## src/rtl/cpu_run_ctrl.sv

```systemverilog
// cpu_run_ctrl: run/step clock-enable controller for the nanoMIPS core.
// Issues cpu_ce in free-run, run-N or run-to-breakpoint modes with a prescaler.
//
// Ports:
//   clk, rst_n      clock, async active-low reset
//   mode            00 halt, 01 free run, 10 run N, 11 run to breakpoint
//   start, abort    run request / stop current run
//   step_count      N for run-N mode
//   bp_addr, bp_en  breakpoint PC and compare enable
//   div             one CE every div+1 clocks
//   pc              current core PC
//   cpu_ce          core clock enable (combinational)
//   running, done   in RUN / one-cycle end-of-run pulse
//   halt_reason     0 none, 1 count, 2 breakpoint, 3 abort
//   cycle_cnt       CEs issued in current or last run
module cpu_run_ctrl #(
  parameter int ADDR_W = 32,
  parameter int CNT_W  = 32,
  parameter int DIV_W  = 8
) (
  input  logic              clk,
  input  logic              rst_n,
  input  logic [1:0]        mode,
  input  logic              start,
  input  logic              abort,
  input  logic [CNT_W-1:0]  step_count,
  input  logic [ADDR_W-1:0] bp_addr,
  input  logic              bp_en,
  input  logic [DIV_W-1:0]  div,
  input  logic [ADDR_W-1:0] pc,
  output logic              cpu_ce,
  output logic              running,
  output logic              done,
  output logic [1:0]        halt_reason,
  output logic [CNT_W-1:0]  cycle_cnt
);

  typedef enum logic [1:0] {
    IDLE = 2'd0,
    RUN  = 2'd1,
    DONE = 2'd2
  } state_t;

  localparam logic [1:0] M_HALT = 2'b00;
  localparam logic [1:0] M_FREE = 2'b01;
  localparam logic [1:0] M_CNT  = 2'b10;
  localparam logic [1:0] M_BP   = 2'b11;

  state_t             state;
  logic [1:0]         mode_q;
  logic [DIV_W-1:0]   div_q;
  logic [DIV_W-1:0]   div_cnt;
  logic [CNT_W-1:0]   n_q;
  logic               ce_seen;

  logic               tick;
  logic               bp_mode;
  logic               bp_hit;
  logic               n_zero;
  logic               last_ce;
  logic               stop;
  logic [1:0]         reason;

  assign tick    = (state == RUN) && (div_cnt == div_q);
  assign bp_mode = (mode_q == M_FREE) || (mode_q == M_BP);

  // ce_seen lets a run resume from a PC sitting on the breakpoint
  assign bp_hit  = bp_mode && bp_en && (pc == bp_addr) && ce_seen;

  // run-N with N=0 ends on the first RUN cycle without any CE
  assign n_zero  = (mode_q == M_CNT) && (n_q == '0);

  assign cpu_ce  = tick && !abort && !bp_hit && !n_zero;

  assign last_ce = cpu_ce && (mode_q == M_CNT) &&
                   ((cycle_cnt + CNT_W'(1)) == n_q);

  always_comb begin
    stop   = 1'b0;
    reason = 2'd0;
    if (abort) begin
      stop   = 1'b1;
      reason = 2'd3;
    end else if (tick && bp_hit) begin
      stop   = 1'b1;
      reason = 2'd2;
    end else if (last_ce || n_zero) begin
      stop   = 1'b1;
      reason = 2'd1;
    end
  end

  always_ff @(posedge clk or negedge rst_n) begin
    if (!rst_n) begin
      state       <= IDLE;
      mode_q      <= M_HALT;
      div_q       <= '0;
      div_cnt     <= '0;
      n_q         <= '0;
      ce_seen     <= 1'b0;
      running     <= 1'b0;
      done        <= 1'b0;
      halt_reason <= 2'd0;
      cycle_cnt   <= '0;
    end else begin
      done <= 1'b0;
      unique case (state)
        IDLE: begin
          if (start && (mode != M_HALT)) begin
            state       <= RUN;
            running     <= 1'b1;
            mode_q      <= mode;
            div_q       <= div;
            n_q         <= step_count;
            div_cnt     <= '0;
            cycle_cnt   <= '0;
            halt_reason <= 2'd0;
            ce_seen     <= 1'b0;
          end
        end
        RUN: begin
          div_cnt <= tick ? '0 : div_cnt + DIV_W'(1);
          if (cpu_ce) begin
            cycle_cnt <= cycle_cnt + CNT_W'(1);
            ce_seen   <= 1'b1;
          end
          if (stop) begin
            state       <= DONE;
            running     <= 1'b0;
            done        <= 1'b1;
            halt_reason <= reason;
          end
        end
        DONE: begin
          state <= IDLE;
        end
        default: begin
          state   <= IDLE;
          running <= 1'b0;
        end
      endcase
    end
  end

endmodule

```

## config.mk

```make
export PLATFORM = ihp-sg13g2
export DESIGN_NAME = cpu_run_ctrl
export DESIGN_NICKNAME = d
export VERILOG_FILES = /design/src/rtl/cpu_run_ctrl.sv
export SDC_FILE = /design/constraint.sdc
export NUM_CORES = 1
export LEC_CHECK = 0
export ABC_CLOCK_PERIOD_IN_PS = 2500
export CAP_MARGIN = 40
export CORE_MARGIN = 24
export CORE_UTILIZATION = 60
export CTS_CLUSTER_DIAMETER = 40
export DETAILED_ROUTE_END_ITERATION = 12
export DONT_BUFFER_PORTS = 1
export PLACE_DENSITY = 0.78
export SLEW_MARGIN = 20
export SYNTH_ARGS = -nofsm -noshare
export SYNTH_HDL_FRONTEND = slang
export SYNTH_SLANG_ARGS = --single-unit
export TNS_END_PERCENT = 5
```

## constraint.sdc

```tcl
create_clock -name clk -period 2.5 [get_ports clk]
set_input_delay 0.5 -clock clk [delete_from_list [all_inputs] [get_ports clk]]
set_output_delay 0.5 -clock clk [all_outputs]
set_load 0.02 [all_outputs]
```

==> metrics.md, run 1 <==
| Metric | Value |
|---|---|
| CP required | 2720 ps |
| Via-per-instance ratio | 7.14 |
| Final Max Slew Viols | 0 |
| Post-route clock period utilization | 93.1% |
| Bufs and invs on worst path | 1 |
| Final setup viols | 0 |
| Cells taking the most area after synthesis | dfrbpq_1 (43%), o21ai_1 (7.9%), mux2_1 (7.5%), xor2_1 (5.9%), xnor2_1 (5.0%) |
| Outcome | finished with violations |
| Final hold violations | 0 |
| Worst slew pin tran | 357 ps |
| Diodes inserted | 0 |
| Mapped Nets | 733 |
| HP Start | step_count[22] |
| Iter 0 DRT Violations | 382 |
| Final Cell Area | 0.0105 mm^2 |
| Post-cts sizing count | 0 |
| Reg area | 0.00436 mm^2 |
| Vias | 4637 |
| CTS Buf Count | 17 |
| Largest stage delay, worst path | 310 ps |
| Fill count | 782 |
| Drt first pass iters | 4 |
| Overall routing resource usage | 9.80% |
| Number of global-route vias before repair | 4576 |
| R2r startpoint | cycle_cnt[0] |
| Largest net degree at the start of global routing | 90 |
| Final Hold Slack | 269 ps |
| Commonest non-fill, non-tap cell in the layout | dfrbpq_1 |
| Peak VDD IR | 3.65 mV |
| # Taps | 0 |
| Synthesis Warnings | 1 |
| Die X | 178 um |
| Register area share after synthesis | 43.0% |
| Crit path cell chain | nand4_1, or4_1, buf_1, nor4_2, and2_1, nor4_1, nor4_1, nand4_1, nand3b_1, and2_1 |
| Critical path type | reg2reg |
| Root buffer cell | buf_4 |
| Routed WL | 22700 um |
| Initial Util | 62.8% |
| Post-layout min period | 2330 ps |
| Syn_area_per_cell | 16.3 um^2 |
| Most frequent cells in the layout | dfrbpq_1 (89), o21ai_1 (88), buf_1 (54), mux2_1 (42), xor2_1 (41) |
| Placer Congestion | 0.600 |
| CP startpoint | cycle_cnt[0] |
| CP Capture Type | register |
| Cells after Synth | 622 |
| DRC viols | 0 |
| Critical-path top delay cell | nand4_1 |
| Synthesis-stage register bit count | 89 |
| Row count | 33 |
| CP Depth | 10 |
| Clock Tree Buf Depth | 2 |
| I/O pin count | 148 |
| Final Util | 64.8% |
| Pins over their fanout limit | 1 |
| Multi-input logic area | 0.00521 mm^2 |
| Wire per inst | 35.0 um |
| Hold path depth | 2 |
| Family with the most delay on the worst path | simple AND/OR/NAND/NOR gates |
| Die ar. | 0.0317 mm^2 |
| H-tree Lvls | 4 |
| Post-detailed-route count of antenna-violating nets | 0 |
| CTS tree | built |
| Post-synthesis instance area | 0.0101 mm^2 |
| GR Overflow Total | 0 |
| Count of cell types in the netlist | 31 |
| Share of the synthesized area in the top cell type | 43.0% |
| Hold-fix buffers, CTS | 0 |
| Initial antenna violation count | 0 |
| Clock Latency Late Sink | 340 ps |
| Setup tns final | 0 ps |
| # clock sinks | 89 |
| MaxCap Viol Count | 0 |
| Failing checks | max-fanout violations |
| Data arrival, critical path | 2540 ps |
| R2R depth | 10 |
| CP Max Fanout | 8 |
| Relative slew slack | 85.8% |
| CTS clk-pin slew, worst paths | 40 ps |
| Cell taking the most area after synthesis | dfrbpq_1 |
| Detailed placer's ending HPWL | 18300 um |
| Chip height | 178 um |
| Worst clock skew | 10.6 ps |
| Core Region | 0.0162 mm^2 |
| Port-buffer cells | 0 |
| Worst hold-check path type | in2reg |
| P&R area growth vs syn | 3.22% |
| Startpoint types | register |
| Placed Area | 0.0100 mm^2 |
| Layout net count | 755 |
| First-pass GRT wire length | 34300 um |
| Fraction of layout cells with a size suffix above 1 | 3.85% |
| Unrepaired setup endpoints after global routing | false |
| Leakage power | 413 nW |
| PwrDens | 377 mW/mm^2 |
| Post-CTS Repair Setup Buffers | 0 |
| Achievable Freq | 430 MHz |
| Total power | 3.95 mW |
-- path summary, 6_finish.rpt --
kind	slack, ps	end
max	170	state[1]
min	270	n_q[22]
max reg2reg	170	state[1]
min reg2reg	310	div_cnt[7]
max in group asynchronous	2160	n_q[2]
min in group asynchronous	280	div_q[1]
-- area by class of cell --
class,count,area share [%]
multi-input cells,469,49.8
flip-flops and latches,89,41.6
repair buffers,57,4.00
clock buffers,17,3.74
inverters,10,0.520
clock inverters,7,0.364
-- power by group --
group          internal (mW)  switching, mW  total, mW
clock                  0.491          0.365      0.856
sequential              2.29          0.210       2.50
combinational          0.332          0.258      0.590
-- routing by layer --
| layer | wire [um] | vias to the layer above | GRT usage [%] | share of wire, % |
|---|---|---|---|---|
| Metal5 | 30 | - | 0 | 0.13 |
| Metal3 | 10200 | 201 | 15.5 | 45 |
| Metal1 | - | 2312 | - | - |
| Metal2 | 11200 | 2119 | 24.2 | 49 |
| Metal4 | 1240 | 5 | 0.474 | 5.5 |
-- synthesized netlist by cell type --
| cell | number |
|---|---|
| buf_1 | 38 |
| and3_1 | 3 |
| xnor2_1 | 35 |
| or2_1 | 10 |
| a221oi_1 | 3 |
| nor2_1 | 31 |
| nand2_1 | 38 |
| buf_2 | 9 |
| nor3_1 | 17 |
| nand2_2 | 1 |
| buf_8 | 7 |
| and2_1 | 9 |
| nand3_1 | 21 |
| a21o_1 | 9 |
| a21oi_1 | 18 |
| nor4_1 | 27 |
| nor4_2 | 3 |
| or4_1 | 2 |
| nand2b_1 | 12 |
| o21ai_1 | 88 |
| mux2_1 | 42 |
| or3_1 | 3 |
| a22oi_1 | 3 |
| and4_1 | 6 |
| nand4_1 | 22 |
| nor3_2 | 1 |
| inv_1 | 10 |
| xor2_1 | 41 |
| dfrbpq_1 | 89 |
| nand3b_1 | 9 |
| nor2b_1 | 15 |
-- through the flow --
step	instances	worst slack, ps
2_1_floorplan	622	483
3_3_place_gp	625	324
3_5_place_dp	625	246
4_1_cts	649	218
5_1_grt	649	18.7
6_report	649	173
-- worst reg2reg max path, stage by stage, from the launching register on --
cell and delay [ps]:
dfrbpq_1 260, nand4_1 310, or4_1 260, buf_1 190
nor4_2 250, and2_1 130, nor4_1 50, nor4_1 220
nand4_1 260, nand3b_1 160, and2_1 110
-- cells by family (layout without fill, tap and decap cells) --
kind of cell,count (synthesis),count (layout),synth area share [%]
AO/OA/AOI/OAI,121,121,11.4
XOR/XNOR,76,76,10.9
buffers and inverters,64,91,5.68
flip-flops,89,89,43.0
multiplexers,42,42,7.51
AND/OR/NAND/NOR,230,230,21.6
-- registers in the layout, indices dropped and copies added, names as in the netlist, 2 cells and up --
register     flops
div_q            8
halt_reason      2
n_q             32
cycle_cnt       32
state            2
mode_q           2
div_cnt          8
Power figures use the tool's default switching activity.
==> inputs of run 2 (changes only) <==
--- a/config.mk
+++ b/config.mk
@@ -8,11 +8,11 @@
 export ABC_CLOCK_PERIOD_IN_PS = 2500
 export CAP_MARGIN = 40
 export CORE_MARGIN = 24
-export CORE_UTILIZATION = 60
+export CORE_UTILIZATION = 55
 export CTS_CLUSTER_DIAMETER = 40
 export DETAILED_ROUTE_END_ITERATION = 12
 export DONT_BUFFER_PORTS = 1
-export PLACE_DENSITY = 0.78
+export PLACE_DENSITY = 0.73
 export SLEW_MARGIN = 20
 export SYNTH_ARGS = -nofsm -noshare
 export SYNTH_HDL_FRONTEND = slang
==> run 2 against run 1 <==
Net effect:
- the flow still finishes with violations (max-fanout violations)
- die area increased by 6.6%
- via count about the same
- final area is 0.29% higher
- total power about the same
- core utilization is 6.3 points lower
- register-to-register slack better by 40 ps
- maximum frequency increased by 1.8%
- critical path depth unchanged
- non-clock buffer count up 3
- count of clock-buffer cells in the layout unchanged
- critical path type unchanged
- largest cell class unchanged
==> metrics.md, run 2 (synthesized netlist as in run 1, its figures left out) <==
| Metric | Value |
|---|---|
| Metal4 routed WL | 811 um |
| Port-buffer cells | 0 |
| Post-route non-filler standard cell count | 652 |
| Final Max Slew Viols | 0 |
| DRC viols | 0 |
| PwrDens | 376 mW/mm^2 |
| Via-per-instance ratio | 7.11 |
| Post-cts sizing count | 0 |
| Startpoint types | register |
| Die X | 184 um |
| Failing checks | max-fanout violations |
| # Taps | 0 |
| CP startpoint | cycle_cnt[1] |
| Hold path depth | 2 |
| Critical path type | reg2reg |
| Core Region | 0.0180 mm^2 |
| Post-layout min period | 2290 ps |
| R2R depth | 10 |
| Most frequent cells in the layout | dfrbpq_1 (89), o21ai_1 (88), buf_1 (55), mux2_1 (42), xor2_1 (41) |
| Final Cell Area | 0.0105 mm^2 |
| Diodes inserted | 0 |
| Largest regs | cycle_cnt x32, n_q x32 |
| Final hold violations | 0 |
| Post-detailed-route count of antenna-violating nets | 0 |
| Vias | 4635 |
| Largest net degree at the start of global routing | 90 |
| CTS clk-pin slew, worst paths | 40 ps |
| Unrepaired setup endpoints after global routing | false |
| Outcome | finished with violations |
| P&R area growth vs syn | 3.52% |
| MaxCap Viol Count | 0 |
| # clock sinks | 89 |
| Overall routing resource usage | 9.10% |
| Post-CTS Repair Setup Buffers | 0 |
| Setup tns final | 0 ps |
| Clock Tree Buf Depth | 2 |
| Seq pwr share | 63.2% |
| Achievable Freq | 437 MHz |
| CP required | 2710 ps |
| Final Hold Slack | 259 ps |
| Combinational share of power | 15.1% |
| Wire per inst | 35.1 um |
| Routed WL | 22900 um |
| Peak VDD IR | 4.90 mV |
| Row count | 35 |
| Drt first pass iters | 6 |
| Switching power | 835 uW |
| Iter 0 DRT Violations | 358 |
| Placer Congestion | 0.637 |
| Switching Fraction | 21.2% |
| Clock network fraction of design power | 21.7% |
| CP Capture Type | register |
| Pins over their fanout limit | 1 |
| Critical path endpoint | halt_reason[0] |
| Leakage power | 520 nW |
| Initial antenna violation count | 0 |
| Wl on Metal2 | 11100 um |
| Metal3 wire len | 11000 um |
| Reg2Reg Setup Slack | 210 ps |
| Clock Latency Late Sink | 340 ps |
| Worst clock skew | 6.74 ps |
| Placed Area | 0.0101 mm^2 |
| CTS Buf Count | 17 |
| Layout net count | 758 |
| FF-to-FF End | halt_reason[0] |
| Die ar. | 0.0338 mm^2 |
| Final setup viols | 0 |
| Worst hold-check path type | in2reg |
| H-tree Lvls | 4 |
| Post-Place Cells | 628 |
| Fraction of layout cells with a size suffix above 1 | 4.14% |
| I/O pin count | 148 |
| Total power | 3.95 mW |
| Chip height | 184 um |
| Number of global-route vias before repair | 4638 |
| Initial Util | 56.5% |
| CTS tree | built |
| First-pass GRT wire length | 34300 um |
| Relative slew slack | 86.6% |
| Post-route clock period utilization | 91.5% |
| Int Pwr | 3.11 mW |
| Hold-fix buffers, CTS | 0 |
| CP Max Fanout | 8 |
| Worst slew pin tran | 336 ps |
| GR Overflow Total | 0 |
| R2r startpoint | cycle_cnt[1] |
| Root buffer cell | buf_4 |
| Data arrival, critical path | 2500 ps |
| Detailed placer's ending HPWL | 18500 um |
| Commonest non-fill, non-tap cell in the layout | dfrbpq_1 |
[run 2: cell count changes in the layout (fill, tap and decap cells not counted)]
| cell | before | now |
|---|---|---|
| buf_1 | 54 | 55 |
| buf_4 | 1 | 2 |
| buf_2 | 3 | 4 |
[run 2: area by class of cell]
type / count / area [um^2]
fillers: 946 / 7460
multi-input cells: 469 / 5210
flip-flops and latches: 89 / 4360
repair buffers: 60 / 450
clock buffers: 17 / 392
inverters: 10 / 54.4
clock inverters: 7 / 38.1
[run 2: power groups by stage]
stage / Clock, mW / Combinational, mW / Sequential, mW
after floorplan: 0 / 0.509 / 2.42
after global placement: 0 / 0.569 / 2.51
after detailed placement: 0 / 0.593 / 2.52
after CTS: 0.872 / 0.595 / 2.50
after global routing: 0.925 / 0.655 / 2.53
final: 0.856 / 0.595 / 2.50
[run 2: worst min-delay path by stage]
stage	startpoint	end	slack, ps
floorplan	div_cnt[7]	div_cnt[7]	280
global placement	div_cnt[7]	div_cnt[7]	300
detailed placement	ce_seen	ce_seen	300
CTS	step_count[24]	n_q[24]	240
global route	step_count[24]	n_q[24]	230
finish	step_count[24]	n_q[24]	260
[run 2: critical path: stages (launching register included)]
cell and delay, ps:
dfrbpq_1 180, buf_1 220, nand4_1 290, nor4_1 340, xnor2_1 170, a21o_1 150
a21oi_1 110, nor4_1 190, nand4_1 250, a21oi_1 160, nand2b_1 100
[run 2: stage by stage]
stage / setup slack [ps] / util (%)
floorplan: 483 / -
global placement: 275 / 56.1
detailed placement: 245 / 56.1
CTS: 238 / 58.5
global route: 10.8 / 58.5
finish: 214 / 58.5
[run 2: per-layer routing]
metal / up-vias / GRT usage, % / part of all wire [%]
Metal2: 2154 / 21.5 / 48
Metal5: - / 0 / 0
Metal3: 162 / 15.5 / 48
Metal4: 0 / 0.0533 / 3.5
Metal1: 2319 / - / -
==> inputs of run 3 (changes only) <==
--- a/config.mk
+++ b/config.mk
@@ -5,6 +5,7 @@
 export SDC_FILE = /design/constraint.sdc
 export NUM_CORES = 1
 export LEC_CHECK = 0
+export ABC_AREA = 1
 export ABC_CLOCK_PERIOD_IN_PS = 2500
 export CAP_MARGIN = 40
 export CORE_MARGIN = 24
==> run 3 against run 2 <==
Net effect:
- the flow finishes with violations (max-fanout violations, negative setup slack)
- clock skew decreased by 2.2 ps
- wire length decreased by 9.5%
- worst setup slack got worse by 550 ps
- via count decreased by 4.3%
- synthesized area decreased by 7.4%
- count of clock-buffer cells in the layout unchanged
- sequential share of layout area increased by 0.11 points
- combinational power decreased by 8.1%
- die area decreased by 5.5%
- cell count increased by 11%
- critical path type unchanged
==> metrics.md, run 3 <==
| Metric | Value |
|---|---|
| Outcome | finished with violations |
| Failing checks | max-fanout violations, negative setup slack |
| Unrepaired setup endpoints after global routing | true |
| Final Max Slew Viols | 0 |
| Largest regs | cycle_cnt x32, n_q x32 |
| Layout net count | 829 |
| CP Max Fanout | 4 |
| Post-place setup slack | -345 ps |
| Row count | 33 |
| Relative slew slack | 86.2% |
| Register area share after synthesis | 46.4% |
| Multi-input logic area | 0.00451 mm^2 |
| Post-detailed-route count of antenna-violating nets | 0 |
| Final setup viols | 6 |
| Reg area | 0.00436 mm^2 |
| Die X | 179 um |
| Worst hold-check path type | in2reg |
| Startpoint types | register |
| Crit path cell chain | inv_1, nor3_2, nand4_1, nor3_2, nand4_1, buf_2, nor3_2, nand4_1, nor3_2, nand4_1, nor3_2, nand4_1, buf_2, nor3_2, nand3_1, nand2b_2, nand2_1, nand2_1, nand2_2, nand3_1, buf_1, nand4_1, a22oi_1 |
| Bufs and invs on worst path | 4 |
| Wire per inst | 28.6 um |
| Largest stage delay, worst path | 180 ps |
| Via-per-instance ratio | 6.14 |
| Post-layout min period | 2830 ps |
| Number of global-route vias before repair | 4429 |
| GR Overflow Total | 0 |
| Iter 0 DRT Violations | 246 |
| CP required | 2710 ps |
| Overall routing resource usage | 8.85% |
| Hold-fix buffers, CTS | 0 |
| Synthesis Warnings | 1 |
| Synthesis-stage register bit count | 89 |
| Chip height | 179 um |
| Total power | 3.84 mW |
| Most frequent cells in the layout | buf_1 (94), nand2_1 (92), dfrbpq_1 (88), inv_1 (85), o21ai_1 (56) |
| Wl on Metal2 | 11100 um |
| Fraction of layout cells with a size suffix above 1 | 5.39% |
| Leakage power | 411 nW |
| Pins over their fanout limit | 1 |
| Final Util | 64.4% |
| Detailed placer's ending HPWL | 17100 um |
| Vias | 4437 |
| Synth top cells by count | nand2_1 (93), dfrbpq_1 (89), inv_1 (78) |
| P&R area growth vs syn | 11.6% |
| Cell taking the most area after synthesis | dfrbpq_1 |
| Critical-path top delay cell | dfrbpq_1 |
| Post-route clock period utilization | 113% |
| CP Capture Type | register |
| Routed WL | 20700 um |
| Largest net degree at the start of global routing | 90 |
| Top FF cell, synth | dfrbpq_1 |
| # clock sinks | 89 |
| MaxCap Viol Count | 0 |
| Initial Util | 57.7% |
| I/O pin count | 148 |
| Final Hold Slack | 262 ps |
| Cells taking the most area after synthesis | dfrbpq_1 (46%), xnor2_1 (7.6%), nand2_1 (7.2%), mux2_1 (5.8%), o21ai_1 (5.4%) |
| DR top layer | Metal5 |
| H-tree Lvls | 4 |
| Peak VDD IR | 9.82 mV |
| Setup tns final | -1680 ps |
| Final hold violations | 0 |
| Placer Congestion | 0.582 |
| Achievable Freq | 353 MHz |
| Cells after Synth | 611 |
| Mapped Nets | 722 |
| Family with the most delay on the worst path | simple AND/OR/NAND/NOR gates |
| Post-synthesis instance area | 0.00939 mm^2 |
| DRC viols | 0 |
| First-pass GRT wire length | 31200 um |
| Final worst-path setup slack | -333 ps |
| Count of cell types in the netlist | 29 |
| Data arrival, critical path | 3040 ps |
| Metal3 wire len | 8860 um |
| # Taps | 0 |
| Worst clock skew | 4.55 ps |
| CTS tree | built |
| Clock Latency Late Sink | 340 ps |
| Core Region | 0.0163 mm^2 |
| CTS Buf Count | 17 |
| Root buffer cell | buf_4 |
| Fill count | 831 |
| Clock Tree Buf Depth | 2 |
| Port-buffer cells | 0 |
| Commonest non-fill, non-tap cell in the layout | buf_1 |
| Worst slew pin tran | 347 ps |
| Critical path type | reg2reg |
| CTS clk-pin slew, worst paths | 40 ps |
| Die ar. | 0.0319 mm^2 |
| Share of the synthesized area in the top cell type | 46.4% |
| Drt first pass iters | 4 |
| Cell with the most instances after synthesis | nand2_1 |
| Diodes inserted | 0 |
| Metal4 routed WL | 714 um |
| Initial antenna violation count | 0 |
| PwrDens | 366 mW/mm^2 |
| Syn_area_per_cell | 15.4 um^2 |
run 3: cell count changes after synthesis, moves of 8 or more:
cell / delta
and2_1: -8
buf_1: -27
buf_2: -8
inv_1: +68
mux2_1: -12
nand2_1: +55
nor2_1: +9
nor3_1: -8
o21ai_1: -32
or2_1: -10
xnor2_1: +14
xor2_1: -19
run 3: final timing paths:
path                               from    endpoint  slack, ps  cells after the start
min in group asynchronous         rst_n  div_cnt[4]        270                      0
max in group asynchronous         rst_n      n_q[1]       2180                      0
min reg2reg                    state[0]     running        300                      1
max                        cycle_cnt[2]     running       -330                     23
max reg2reg                cycle_cnt[2]     running       -330                     23
min                              div[2]    div_q[2]        260                      2
run 3: layer usage:
| layer | GRT usage (%) | vias up |
|---|---|---|
| Metal3 | 13.4 | 136 |
| Metal5 | 0 | - |
| Metal2 | 23.2 | 1994 |
| Metal4 | 0 | 2 |
| Metal1 | - | 2305 |
run 3: final cells by class:
cell class | count | share of cell area (%)
clock buffers | 17 | 3.74
clock inverters | 7 | 0.363
inverters | 78 | 4.05
multi-input cells | 431 | 43.0
flip-flops and latches | 89 | 41.6
repair buffers | 101 | 7.25
run 3: timing repair:
action | CTS | global route
gates resized for setup | 0 | 4
pin swaps | 1 | 1
endpoints found under the setup margin | 7 | 13
setup buffers | 1 | 1
endpoints found under the hold margin | 0 | 0
run 3: stage by stage:
stage,instance area [um^2],instances
final,10500,723
after CTS,10500,722
after global placement,10000,697
after detailed placement,10000,697
after floorplan,9390,611
after global routing,10500,723
run 3: kinds of logic after synthesis:
logic type             share of synthesized area, %
AO/OA/AOI/OAI                                  7.70
XOR/XNOR                                       11.0
buffers and inverters                          5.72
flip-flops                                     46.4
multiplexers                                   5.79
AND/OR/NAND/NOR                                23.4
run 3: power breakdown:
group	internal (mW)	total, mW	switching [mW]
sequential	2.28	2.45	0.164
clock	0.491	0.845	0.354
combinational	0.278	0.547	0.269
total	3.05	3.84	0.787
